File: config.mk
export PLATFORM = ihp-sg13g2
export DESIGN_NAME = arbitro_puerto_a1_flat
export DESIGN_NICKNAME = d
export VERILOG_FILES = /design/src/rtl/arbitro_puerto_a1_pkg.sv /design/src/rtl/arbitro_puerto_a1_if.sv /design/src/rtl/arbitro_rr3.sv /design/src/rtl/arbitro_puerto_a1.sv /design/src/flat_wrapper.sv
export SDC_FILE = /design/constraint.sdc
export NUM_CORES = 1
export LEC_CHECK = 0
export BUFFER_PORTS_ARGS = -buffer_cell sg13g2_buf_2
export CORE_AREA = 18 18 81 84
export DETAILED_ROUTE_END_ITERATION = 8
export DIE_AREA = 0 0 99 102
export SLEW_MARGIN = 20
export SYNTH_ARGS = -nofsm -noshare
export SYNTH_HDL_FRONTEND = slang
export SYNTH_SLANG_ARGS = --single-unit
File: constraint.sdc
create_clock -name clk -period 1.2 [get_ports clk]
set_input_delay 0 -clock clk [delete_from_list [all_inputs] [get_ports clk]]
set_output_delay 0 -clock clk [all_outputs]
set_load 0.03 [all_outputs]
File: src/rtl/arbitro_puerto_a1_pkg.sv
// Shared definitions for the a1 read-port arbiter: FSM states, mux select codes, requester indices.
package arbitro_puerto_a1_pkg;

    typedef enum logic [1:0] {
        IDLE  = 2'd0,
        ISSUE = 2'd1,
        WAIT  = 2'd2
    } arb_state_e;

    localparam logic [1:0] SEL_REQ0 = 2'b00;
    localparam logic [1:0] SEL_REQ1 = 2'b01;
    localparam logic [1:0] SEL_REQ2 = 2'b10;
    localparam logic [1:0] SEL_NONE = 2'b11;

    localparam logic [1:0] REQ_DEC = 2'd0;
    localparam logic [1:0] REQ_WB  = 2'd1;
    localparam logic [1:0] REQ_DBG = 2'd2;
    localparam int         N_REQ   = 3;

    function automatic logic [2:0] onehot3(input logic [1:0] idx);
        return 3'b001 << idx;
    endfunction

    // Requester index after idx, wrapping 2 -> 0.
    function automatic logic [1:0] next_idx(input logic [1:0] idx);
        return (idx >= REQ_DBG) ? REQ_DEC : idx + 2'd1;
    endfunction

endpackage

File: src/rtl/arbitro_puerto_a1_if.sv
// Request/grant bundle between the control unit and the a1 port arbiter.
interface arbitro_puerto_a1_if;

    logic [2:0] req;
    logic       hold;
    logic [1:0] ctrl;
    logic [2:0] gnt;
    logic [2:0] ack;
    logic       busy;

    modport master (output req, hold, input ctrl, gnt, ack, busy);
    modport slave  (input req, hold, output ctrl, gnt, ack, busy);

endinterface

File: src/rtl/arbitro_rr3.sv
// Combinational 3-way picker: round-robin from rr_ptr, or fixed priority 0 > 1 > 2
// when ARB_A1_FIXED_PRIO_EN is defined.
module arbitro_rr3
    import arbitro_puerto_a1_pkg::*;
(
    input  logic [2:0] req,
    input  logic [1:0] rr_ptr,
    output logic       valid,
    output logic [1:0] winner
);

    assign valid = |req;

`ifdef ARB_A1_FIXED_PRIO_EN
    logic unused_ptr;
    assign unused_ptr = ^rr_ptr;

    always_comb begin
        winner = REQ_DEC;
        if (req[0])      winner = REQ_DEC;
        else if (req[1]) winner = REQ_WB;
        else if (req[2]) winner = REQ_DBG;
    end
`else
    logic [1:0] idx;
    logic       found;

    always_comb begin
        winner = REQ_DEC;
        found  = 1'b0;
        idx    = (rr_ptr > REQ_DBG) ? REQ_DEC : rr_ptr;
        for (int k = 0; k < N_REQ; k++) begin
            if (!found && req[idx]) begin
                winner = idx;
                found  = 1'b1;
            end
            idx = next_idx(idx);
        end
    end
`endif

endmodule

File: src/rtl/arbitro_puerto_a1.sv
// Arbiter for register-bank read port a1: one owner per transaction, select held for the read
// latency, one-cycle ack. Define ARB_A1_FIXED_PRIO_EN for fixed priority instead of round-robin.
module arbitro_puerto_a1
    import arbitro_puerto_a1_pkg::*;
#(
    parameter int RD_LAT = 1,
    parameter int CNT_W  = 3
) (
    input  logic               clk,
    input  logic               rst_n,
    arbitro_puerto_a1_if.slave bus
);

    localparam logic [CNT_W-1:0] CNT_LOAD = (RD_LAT > 0) ? CNT_W'(RD_LAT - 1) : '0;

    arb_state_e       state_q, state_d;
    logic [1:0]       ctrl_q, ctrl_d;
    logic [2:0]       gnt_q, gnt_d;
    logic [2:0]       ack_q, ack_d;
    logic [CNT_W-1:0] cnt_q, cnt_d;
    logic [1:0]       rr_ptr;
    logic [1:0]       pick_idx;
    logic             pick_vld;

`ifdef ARB_A1_FIXED_PRIO_EN
    assign rr_ptr = REQ_DEC;
`else
    logic [1:0] rr_q, rr_d;
    assign rr_ptr = rr_q;
`endif

    arbitro_rr3 u_pick (
        .req    (bus.req),
        .rr_ptr (rr_ptr),
        .valid  (pick_vld),
        .winner (pick_idx)
    );

    always_ff @(posedge clk or negedge rst_n) begin
        if (!rst_n) begin
            state_q <= IDLE;
            ctrl_q  <= SEL_NONE;
            gnt_q   <= '0;
            ack_q   <= '0;
            cnt_q   <= '0;
`ifndef ARB_A1_FIXED_PRIO_EN
            rr_q    <= REQ_DEC;
`endif
        end else begin
            state_q <= state_d;
            ctrl_q  <= ctrl_d;
            gnt_q   <= gnt_d;
            ack_q   <= ack_d;
            cnt_q   <= cnt_d;
`ifndef ARB_A1_FIXED_PRIO_EN
            rr_q    <= rr_d;
`endif
        end
    end

    // The ack cycle is spent in WAIT with grant still held; leaving WAIT drops the select to
    // SEL_NONE, which gives the mandatory idle bubble before the next arbitration.
    always_comb begin
        state_d = state_q;
        ctrl_d  = ctrl_q;
        gnt_d   = gnt_q;
        ack_d   = '0;
        cnt_d   = cnt_q;
`ifndef ARB_A1_FIXED_PRIO_EN
        rr_d    = rr_q;
`endif
        unique case (state_q)
            IDLE: begin
                ctrl_d = SEL_NONE;
                gnt_d  = '0;
                if (!bus.hold && pick_vld) begin
                    ctrl_d  = pick_idx;
                    gnt_d   = onehot3(pick_idx);
                    state_d = ISSUE;
                end
            end
            ISSUE: begin
                state_d = WAIT;
                if (RD_LAT == 0) begin
                    ack_d = gnt_q;
`ifndef ARB_A1_FIXED_PRIO_EN
                    rr_d  = next_idx(ctrl_q);
`endif
                end else begin
                    cnt_d = CNT_LOAD;
                end
            end
            WAIT: begin
                if (ack_q != '0) begin
                    state_d = IDLE;
                    ctrl_d  = SEL_NONE;
                    gnt_d   = '0;
                end else if (cnt_q == '0) begin
                    ack_d = gnt_q;
`ifndef ARB_A1_FIXED_PRIO_EN
                    rr_d  = next_idx(ctrl_q);
`endif
                end else begin
                    cnt_d = cnt_q - 1'b1;
                end
            end
            default: begin
                state_d = IDLE;
                ctrl_d  = SEL_NONE;
                gnt_d   = '0;
            end
        endcase
    end

    assign bus.ctrl = ctrl_q;
    assign bus.gnt  = gnt_q;
    assign bus.ack  = ack_q;
    assign bus.busy = (state_q != IDLE);

endmodule
File: src/flat_wrapper.sv
// flat-port wrapper written by rule: the top's interface ports become plain ports
module arbitro_puerto_a1_flat import arbitro_puerto_a1_pkg::*;
#(
    parameter int RD_LAT = 1,
    parameter int CNT_W  = 3
)
  (clk, rst_n, bus_req, bus_hold, bus_ctrl, bus_gnt, bus_ack, bus_busy);
  arbitro_puerto_a1_if bus_i ();
  input  logic clk;
  input  logic rst_n;
  input wire logic [$bits(bus_i.req)-1:0] bus_req;
  input wire logic [$bits(bus_i.hold)-1:0] bus_hold;
  output wire logic [$bits(bus_i.ctrl)-1:0] bus_ctrl;
  output wire logic [$bits(bus_i.gnt)-1:0] bus_gnt;
  output wire logic [$bits(bus_i.ack)-1:0] bus_ack;
  output wire logic [$bits(bus_i.busy)-1:0] bus_busy;
  assign bus_i.req = bus_req;
  assign bus_i.hold = bus_hold;
  assign bus_ctrl = bus_i.ctrl;
  assign bus_gnt = bus_i.gnt;
  assign bus_ack = bus_i.ack;
  assign bus_busy = bus_i.busy;
  arbitro_puerto_a1 #(.RD_LAT(RD_LAT), .CNT_W(CNT_W)) u_core (.clk(clk), .rst_n(rst_n), .bus(bus_i));
endmodule
# Word-level counts from Yosys, hierarchy flattened
# Index checks and enable logic that the tools add are counted.
# classes
order_cmp	7
n_addsub	4
reduce_logical	16
bitwise_logic	2
shift	1
eq_ne	6
muxes	30
# op_table
operator	n
2-bit two-way mux	11
3-bit two-way mux	7
2-bit one-hot mux with 3 select lines	2
2-bit by 3-bit less-than comparator with 1-bit output (second input constant)	3
3-bit one-hot mux with 3 select lines	1
2-bit by 1-bit adder with 2-bit output (second input constant)	3
1-bit binary-select mux with 2-bit select	3
2-bit >= comparator (second input constant)	3
3-bit one-hot mux with 2 select lines	1
3-bit AND reduction	2
1-bit two-way mux	5
2-bit by 1-bit != test with 1-bit output (second input constant)	2
2-bit != test (second input constant)	2
2-bit AND reduction	2
2-bit nonzero test	2
1-bit logical AND	3
1-bit logical NOT	3
3-bit logical NOT	1
3-bit nonzero test	1
3-bit OR reduction	1
1-bit by 2-bit left shift with 3-bit output (first input constant)	1
3-bit by 1-bit subtractor with 3-bit output (second input constant)	1
2-bit by 1-bit equality test with 1-bit output (second input constant)	1
2-bit equality test (second input constant)	1
3 further kinds	4
# totals
register_bits	15
inputBits	6
out_inout_bits	9

# Longest topological paths before layout
# Gate-level depths: netlist of run 1.
# depth
depth_word	14
depth_mapped	4

# Cells and area by module
# Synthesis of run 1 repeated with hierarchy kept, for this count alone.
# unflattened
cells_unflattened	86
area_unflattened_um2	1404.3
# by_module_without_submodules
module	area_per_inst_um2	cells_per_inst	n_inst
arbitro_puerto_a1	1308.2	76	1
arbitro_rr3	96.2	10	1

# Worst setup path after synthesis of run 1
# Ideal clock, no wire load.
# synth_timing
path_kind	reg2reg
startpoint	reg u_core.ack_q[0], in the netlist u_core.bus.ack[0]
endpoint	reg u_core.rr_q[0], in the netlist u_core.rr_ptr[0]
t_required_ns	1.078
path_buffers	0
t_arrival_ns	0.820
period_less_slack_ns	0.942
slack_ns	0.258
stages_incl_launch_ff	5
path_cell_list	dfrbpq_1 -> nor4_2 -> nand2_2 -> nor2b_2 -> mux2_1
# synth_between
elab_chain_len	3
# synth_lines
element	line_no	source
from (decl)	arbitro_puerto_a1.sv:19	logic [2:0] ack_q, ack_d;
from (signal assigned)	arbitro_puerto_a1.sv:53	ack_q <= ack_d;
3-bit nonzero test	arbitro_puerto_a1.sv:94	if (ack_q != '0) begin
1-bit inverter (no source line)	-	
3-bit AND reduction (no source line)	-	
to (signal assigned)	arbitro_puerto_a1.sv:56	rr_q <= rr_d;
to (decl)	arbitro_puerto_a1.sv:28	logic [1:0] rr_q, rr_d;
# No other way between the ends.
# A chain may end at the register's enable or synchronous reset.

# Worst setup path in the final report of run 1
# layout_timing
startpoint	reg u_core.state_q[0]
endpoint	reg u_core.rr_q[0], in the netlist u_core.rr_ptr[0]
# layout_between
elab_chain_len	2
# layout_lines
element	line_no	source
from (decl)	arbitro_puerto_a1.sv:16	arb_state_e state_q, state_d;
from (signal assigned)	arbitro_puerto_a1.sv:50	state_q <= state_d;
2-bit equality test	arbitro_puerto_a1.sv:72	unique case (state_q)
3-bit AND reduction (no source line)	-	
# No other way between the ends.

==> metrics.csv, run 1 <==
metric,value,unit
pwr-share-seq,58.1,%
die_h,102,um
start_util,31.18,%
areaGrowthSynthToFinish,14.80,%
start_kind,flip-flop,
ys_top_cells_by_area,"dfrbpq_1 59%, nand2_1 5.8%, o21ai_1 5.1%",
cts_buffers,5,
cts_setup_buffers,0,
drtAntennaViolNets,0,
skew,0.005382,ns
p_clk_share,11.8,%
yosysSeqAreaShare,58.78,%
synth_area,1250,um^2
synth_top_area_share,58.78,%
p_sw,0.4627,mW
antenna_found_initial,0,
setup_viol,0,
routed_wl,1969,um
cap_violations,0,
avgSynthCellArea,18.12,um^2
clockBufferDepth,2,
io_buffers,14,
ios,15,
slowest_stage,nor4_2,
cts_resized,0,
critPathKind,flip-flop to flip-flop,
cts_hold_buf,0,
root_buffer,buf_2,
n_antenna_cell,0,
outcome,finished clean,
path_max_fanout,5,
die_w,99,um
worstMarginPinSlew,0.2073,ns
track_usage,3.014,%
placement_rows,17,
cts_tree,done,
max_stage_delay,0.22,ns
cp.required,1.26,ns
drv_fanout,0,
core_area,4010,um^2
taps,0,
grt_start_max_net_pins,9,
synth_cell_types,21,
fin_crit,0.9896,ns
synth_top_area_cell,dfrbpq_1,
rsz0062_at_grt,no,
hpwlAfterDp,1569,um
die_area,10100,um^2
cp-end-kind,flip-flop,
power.total,1.626,mW
first_global_vias,545,
globalplace.congestion,0.4960,
critical_path_arrival,1.05,ns
final_common_cell,buf_2,
hold_path_class,input pin to flip-flop,
cp_top_family,simple AND/OR/NAND/NOR gates,
p_int,1.163,mW
gr-total-overflow,0,
p_leak,165.8,nW
netlist_instances,69,
timing.slew.headroom,91.73,%
hold_viol_final,0,
wl_metal4,11,um
clk_pin_slew,0.05,ns
final.setup.tns,0,ns
drive_gt1_share,27.78,%
swShare,28.45,%
irDropWorstVdd,6.510,mV
avgViaCountPerCell,5.911,
drt-initial-drc-count,39,
clk_latency,0.17,ns
syn_nets,75,
yosys_warnings,1,
drcViolationCount,0,
drt_pass1_iterations,4,
h-tree-depth,2,
wl_metal2,930,um
clock_sinks,15,
finalCritPeriodShare,82.47,%
fmax,1011,MHz
crit_chain,"nor4_2, nand2_2, nor2b_2, mux2_1",
synth-seq-cells,15,
cp_num_buf_inv,0,
powerDensity,1133,nW/um^2
vias,532,
final_cell_mix,"19 x buf_2, 15 x dfrbpq_1, 10 x nand2_1",
post_drt_wl_per_cell,21.88,um
pwr-share-comb,30.1,%
wl_metal3,1027,um
grt_first_pass_wirelength,3225,um
layout.nets,97,
drv_slew,0,
## metal layers
layer   track usage, %  part of all wire, %  vias up
Metal1               -                    -      286
Metal2           6.347                   47      240
Metal3           5.723                   52        6
Metal4               0                 0.56        0
Metal5               0                    0        -
## tightest hold or removal path: stages
cell and delay (ns):
buf_2 0.08, nand4_1 0.05, nand2_1 0.04
## area by class of cell
type | count | area (um^2)
clock buffers | 5 | 45.36
clock inverters | 1 | 5.443
fillers | 262 | 2575
inverters | 3 | 16.33
multi-input cells | 51 | 499.0
flip-flops and latches | 15 | 734.8
repair buffers | 15 | 134.3
## power by group through the flow
| stage | registers, mW | clock network (mW) | logic, mW |
|---|---|---|---|
| 5_1_grt | 0.960 | 0.220 | 0.546 |
| 6_report | 0.945 | 0.192 | 0.489 |
| 4_1_cts | 0.946 | 0.198 | 0.500 |
| 3_5_place_dp | 0.954 | 0 | 0.501 |
| 3_3_place_gp | 0.955 | 0 | 0.497 |
| 2_1_floorplan | 0.985 | 0 | 0.312 |
## registers in the layout, indices dropped and copies added, names as in the netlist
register         cells
u_core.bus.ack       3
u_core.bus.ctrl      2
u_core.bus.gnt       3
u_core.cnt_q         3
u_core.rr_ptr        2
u_core.state_q       2
## synthesized netlist by cell type
cell	count
inv_1	3
nand2b_1	4
mux2_2	1
a21o_1	1
a21oi_1	1
and3_1	1
nand2_2	1
nor2b_1	2
nand3b_1	1
nor2_1	6
or2_2	2
nor3_1	2
o21ai_1	7
nor4_2	1
nor2b_2	1
nand2_1	10
and2_1	4
nand3_1	2
nand4_1	2
mux2_1	2
dfrbpq_1	15
## cell families after synthesis
group                  Yosys count  synth area share (%)
buffers and inverters            3                 1.306
flip-flops                      15                 58.78
multiplexers                     3                 4.499
AO/OA/AOI/OAI                    9                 6.821
AND/OR/NAND/NOR                 39                 28.59
## metrics by stage
stage	setup slack, ns	cells	cell area [um^2]	utilization [%]	hold slack, ns
after detailed placement	0.1971	84	1384	34.52	0.2073
final	0.2104	90	1435	35.79	0.02185
after CTS	0.1960	90	1435	35.79	0.01931
after global routing	0.1127	90	1435	35.79	0.01740
after floorplan	0.2582	69	1250	-	0.09701
after global placement	0.2194	84	1384	34.52	0.2022
## worst paths after layout
check                                       start                 end  slack, ns  cells after the start
worst max-delay path            u_core.state_q[0]    u_core.rr_ptr[0]       0.21                      4
worst min-delay path                   bus_req[1]   u_core.bus.gnt[1]       0.02                      3
worst max register to register  u_core.state_q[0]    u_core.rr_ptr[0]       0.21                      4
worst min register to register    u_core.cnt_q[2]     u_core.cnt_q[2]       0.29                      1
max in group asynchronous                   rst_n   u_core.bus.ack[1]       0.84                      2
min in group asynchronous                   rst_n  u_core.bus.ctrl[0]       0.08                      1
No activity file was read; power rests on OpenSTA's default activity.
==> inputs of run 2 (changes only) <==
ABC_AREA = 1   (was unset)
clock period = 0.9 ns   (was 1.2 ns; I/O delays follow)
==> run 2 against run 1 <==
  * The run now ends with negative setup slack unresolved
  * Cell count grew 56%
  * Die area did not move
  * Area after synthesis up 12%
  * Global-route usage rose by 1.0 points
  * Critical path type unchanged
  * Highest routed layer unchanged
==> metrics.csv, run 2 <==
metric,value,unit
h-tree-depth,2,
placed_area,1622,um^2
clockBufferDepth,2,
r2r_end,u_core.bus.ctrl[1],
min_to,u_core.state_q[0],
drcViolationCount,0,
outcome,finished with violations,
synthFlopType,dfrbpq_1,
io_buffers,14,
clk_pin_slew,0.05,ns
synthTopCellsByCount,"19 x nand2_1, 15 x dfrbpq_1, 13 x inv_1",
synth_top_area_share,52.60,%
p_sw,0.8495,mW
final_common_cell,buf_1,
syn_nets,101,
cap_violations,0,
globalplace.congestion,0.4724,
p_leak,144.9,nW
skew,0.004834,ns
root_buffer,buf_2,
synth.most_common_cell,nand2_1,
hold_path_class,input pin to flip-flop,
avgViaCountPerCell,4.821,
layout.nets,145,
dp_worst_setup_slack,-0.1020,ns
die_h,102,um
pwr-share-seq,48.3,%
antenna_found_initial,0,
finalCritPeriodShare,112.9,%
drt_pass1_iterations,4,
start_kind,flip-flop,
drive_gt1_share,29.29,%
setup_ws,-0.1157,ns
yosys_warnings,1,
track_usage,4.036,%
power.total,2.540,mW
hold_viol_final,0,
ios,15,
vias,675,
start_util,34.84,%
critPathKind,flip-flop to flip-flop,
nFillCells,256,
powerDensity,1404,nW/um^2
ys_top_cells_by_area,"dfrbpq_1 53%, nand2_1 9.9%, o21ai_1 6.5%",
clock_sinks,15,
fmax,984.5,MHz
drt-initial-drc-count,43,
cts_buffers,5,
clk_latency,0.18,ns
timing.slew.headroom,92.63,%
path_max_fanout,4,
grt_start_max_net_pins,8,
rrSetupSlack,-0.12,ns
die_w,99,um
areaGrowthSynthToFinish,29.48,%
taps,0,
rr_startpoint,u_core.rr_ptr[1],
core_area,4010,um^2
post_drt_wl_per_cell,18.44,um
routed_wl,2581,um
fin_crit,1.016,ns
rr_worst_depth,7,
swShare,33.45,%
fin_util,45.11,%
synth_cell_types,17,
p_int,1.690,mW
n_antenna_cell,0,
yosysSeqAreaShare,52.60,%
cp-end-kind,flip-flop,
die_area,10100,um^2
grt_first_pass_wirelength,4320,um
pwr-share-comb,39.9,%
cts_tree,done,
drv_slew,0,
cp.required,0.97,ns
synth_top_area_cell,dfrbpq_1,
critical_path_arrival,1.08,ns
gr-total-overflow,0,
irDropWorstVdd,4.616,mV
hold_depth,3,
first_global_vias,711,
fin_hold_ws,0.02723,ns
drv_fanout,0,
placement_rows,17,
setup_viol,5,
rsz0062_at_grt,yes,
min_from,bus_hold,
hpwlAfterDp,2006,um
final_cell_mix,"22 x buf_1, 21 x buf_2, 18 x nand2_1",
drtAntennaViolNets,0,
p_clk_share,11.8,%
wl_metal4,40,um
fin_area,1809,um^2
synth-seq-cells,15,
worstMarginPinSlew,0.1849,ns
avgSynthCellArea,14.71,um^2
netlist_instances,95,
synth_area,1397,um^2
wl_metal2,1476,um
violations,negative setup slack,
wl_metal3,1064,um
run 2: cell count changes in the layout (fill, tap and decap cells not counted), moves of 4 or more:
cell,previous run,this run
nor2b_1,2,7
nand2_1,10,18
inv_1,4,12
nor3_2,0,4
nor2_2,0,6
buf_1,1,22
run 2: cells by family (layout without fill, tap and decap cells):
kind of cell	count (synthesis)	in the layout	share of synthesized area [%]
simple gates	53	53	32.60
flops	15	15	52.60
buf+inv	14	59	5.584
compound gates	12	12	8.182
xor+xnor	1	1	1.039
run 2: routing by layer:
metal | global-route usage [%] | part of all wire [%] | up-vias
Metal2 | 10.20 | 57 | 268
Metal1 | - | - | 395
Metal4 | 0.04701 | 1.5 | 0
Metal3 | 6.280 | 41 | 12
Metal5 | 0 | 0 | -
run 2: through the flow:
stage,std cells,setup TNS (ns)
3_5_place_dp,121,-0.5526
5_1_grt,140,-0.9844
2_1_floorplan,95,0
6_report,140,-0.5163
4_1_cts,135,-0.4939
3_3_place_gp,121,-0.2871
run 2: what timing repair did:
item                                    CTS  global route
pin swaps                                 4             5
hold buffers                              0             1
cloned                                    0             0
gates resized for setup                   2             6
endpoints found under the hold margin     0             3
endpoints found under the setup margin   10            13
setup buffers                             6             4
run 2: worst max-delay path, cell delays in order (launching register included):
cell and delay (ns):
dfrbpq_2 0.21, xor2_1 0.20, nor2b_1 0.08, nor2_2 0.09, nand2_2 0.08, nor3_2 0.11, nor3_2 0.06, nand2b_1 0.08
run 2: worst max-delay path by stage:
stage | cells after the start | start | endpoint
finish | 7 | u_core.rr_ptr[1] | u_core.bus.ctrl[1]
global route | 7 | u_core.rr_ptr[0] | u_core.bus.gnt[1]
CTS | 7 | u_core.rr_ptr[0] | u_core.bus.ctrl[1]
detailed placement | 7 | u_core.rr_ptr[1] | u_core.bus.ctrl[1]
global placement | 7 | u_core.rr_ptr[1] | u_core.bus.ctrl[1]
floorplan | 7 | u_core.rr_ptr[0] | u_core.bus.ctrl[1]
run 2: area by class of cell:
| class | count | area (um^2) | area share [%] |
|---|---|---|---|
| clock inverter | 1 | 5.443 | 0.3009 |
| multi-input combinational | 66 | 615.1 | 34.00 |
| timing repair buffer | 37 | 306.6 | 16.95 |
| clock buffer | 7 | 59.88 | 3.310 |
| inverter | 14 | 81.65 | 4.514 |
| sequential | 15 | 740.3 | 40.92 |
run 2: power groups by stage:
stage | Clock, mW | Combinational, mW | Sequential (mW)
4_1_cts | 0.310 | 0.966 | 1.22
3_3_place_gp | 0 | 0.877 | 1.25
6_report | 0.300 | 1.01 | 1.23
5_1_grt | 0.342 | 1.14 | 1.24
2_1_floorplan | 0 | 0.544 | 1.29
3_5_place_dp | 0 | 0.905 | 1.25
==> inputs of run 3 (changes only) <==
--- a/constraint.sdc
+++ b/constraint.sdc
@@ -3,2 +3,2 @@
 set_output_delay 0 -clock clk [all_outputs]
-set_load 0.03 [all_outputs]
+set_load 0.02 [all_outputs]
==> run 3 against run 2 <==
  * Global-route usage rose by 0.073 points
  * Final area grew 4.3%
  * Critical endpoint unchanged
  * Critical path type unchanged
  * Total power grew 3.8%
  * The flow still finishes with violations (negative setup slack)
  * Wire length is 8.6% higher
  * Worst setup slack gained 0.0070 ns
  * Flip-flop and latch count unchanged
  * Sequential share of layout area decreased by 1.5 points
  * Register-to-register slack about the same
==> metrics.csv, run 3 (same netlist as run 2, synthesis figures left out) <==
metric,value,unit
fmax,991.4,MHz
cts_hold_buf,0,
globalplace.congestion,0.4906,
drv_slew,0,
die_area,10100,um^2
h-tree-depth,2,
start_kind,flip-flop,
gr-total-overflow,0,
path_max_fanout,4,
drv_fanout,0,
grt_first_pass_wirelength,4377,um
swShare,32.70,%
powerDensity,1397,nW/um^2
hold_viol_final,0,
hpwlAfterDp,2002,um
cp_num_buf_inv,0,
max_stage_delay,0.22,ns
cap_violations,0,
layout.nets,150,
avgViaCountPerCell,5.214,
root_buffer,buf_2,
ios,15,
fin_hold_ws,0.04972,ns
clock_sinks,15,
final_common_cell,buf_1,
core_area,4010,um^2
setup_ws,-0.1087,ns
die_w,99,um
io_buffers,14,
drcViolationCount,0,
antenna_found_initial,0,
fin_area,1887,um^2
vias,756,
n_antenna_cell,0,
clk_latency,0.18,ns
pwr-share-seq,47.4,%
first_global_vias,714,
grt_start_max_net_pins,9,
drtAntennaViolNets,0,
setup_viol,6,
pwr-share-comb,41.7,%
p_leak,139.3,nW
start_util,34.84,%
violations,negative setup slack,
timing.slew.headroom,94.35,%
skew,0.005253,ns
critPathKind,flip-flop to flip-flop,
placed_area,1667,um^2
drt-initial-drc-count,42,
finalCritPeriodShare,112.1,%
track_usage,4.109,%
rsz0062_at_grt,yes,
critical_path_arrival,1.08,ns
cp-end-kind,flip-flop,
cts_tree,done,
crit_path_frequent_cell,nor3_2,
placement_rows,17,
clk_pin_slew,0.05,ns
final.setup.tns,-0.5109,ns
p_sw,0.8619,mW
die_h,102,um
hold_path_class,input pin to flip-flop,
slowest_stage,dfrbpq_2,
p_int,1.773,mW
routed_wl,2804,um
drt_pass1_iterations,4,
areaGrowthSynthToFinish,35.07,%
drive_gt1_share,38.62,%
irDropWorstVdd,11.17,mV
post_drt_wl_per_cell,19.34,um
crit_chain,"xor2_1, nor2b_1, nor2_2, nand2_2, nor3_2, nor3_2, nand2b_1",
fin_crit,1.009,ns
worstMarginPinSlew,0.1416,ns
cp.required,0.97,ns
cp_top_family,simple AND/OR/NAND/NOR gates,
final_cell_mix,"25 x buf_1, 23 x buf_2, 12 x inv_1, 12 x nand2_1",
outcome,finished with violations,
p_clk_share,10.9,%
cts_buffers,5,
clockBufferDepth,2,
rrSetupSlack,-0.11,ns
taps,0,
fin_util,47.06,%
==> run 3: worst paths after layout <==
check | start | to | cells after the start
min in group asynchronous | rst_n | u_core.rr_ptr[1] | 1
max | u_core.rr_ptr[0] | u_core.bus.ctrl[1] | 7
max in group asynchronous | rst_n | u_core.bus.ack[2] | 2
min | bus_hold | u_core.state_q[0] | 3
max reg2reg | u_core.rr_ptr[0] | u_core.bus.ctrl[1] | 7
min reg2reg | u_core.cnt_q[2] | u_core.cnt_q[2] | 1
==> run 3: layout make-up <==
type	count	area, um^2
clock buffer	7	59.88
clock inverter	1	5.443
fill	258	2123
inverter	14	81.65
multi-input combinational	66	651.4
sequential	15	743.9
timing repair buffer	42	344.7
==> run 3: tightest hold or removal path, stage by stage <==
cell	delay [ns]
buf_2	0.06
nor3_2	0.04
buf_1	0.09
==> run 3: power groups by stage <==
| stage | Clock, mW | Combinational [mW] | Sequential, mW |
|---|---|---|---|
| final | 0.288 | 1.10 | 1.25 |
| after global routing | 0.330 | 1.22 | 1.26 |
| after CTS | 0.298 | 0.976 | 1.24 |
| after detailed placement | 0 | 0.877 | 1.25 |
| after global placement | 0 | 0.861 | 1.25 |
| after floorplan | 0 | 0.514 | 1.27 |
==> run 3: metal layers <==
metal	global-route usage (%)	wire length (um)	vias up
Metal3	5.909	1122	28
Metal2	10.34	1451	320
Metal1	-	-	408
Metal5	0	0	-
Metal4	0.7052	231	0
==> run 3: what timing repair did <==
action | in CTS | in global routing
setup endpoints to repair | 6 | 13
hold endpoints to repair | 0 | 0
setup buffers | 5 | 4
resized for setup | 9 | 15
gates cloned | 0 | 0
pin swaps | 6 | 14
==> run 3: per-stage QoR <==
stage / instances / power, mW / worst slack (ns)
CTS: 141 / 2.514 / -0.08883
global placement: 128 / 2.106 / -0.07654
detailed placement: 128 / 2.128 / -0.1026
global route: 145 / 2.810 / -0.1778
floorplan: 95 / 1.784 / 0.002351
finish: 145 / 2.635 / -0.1087
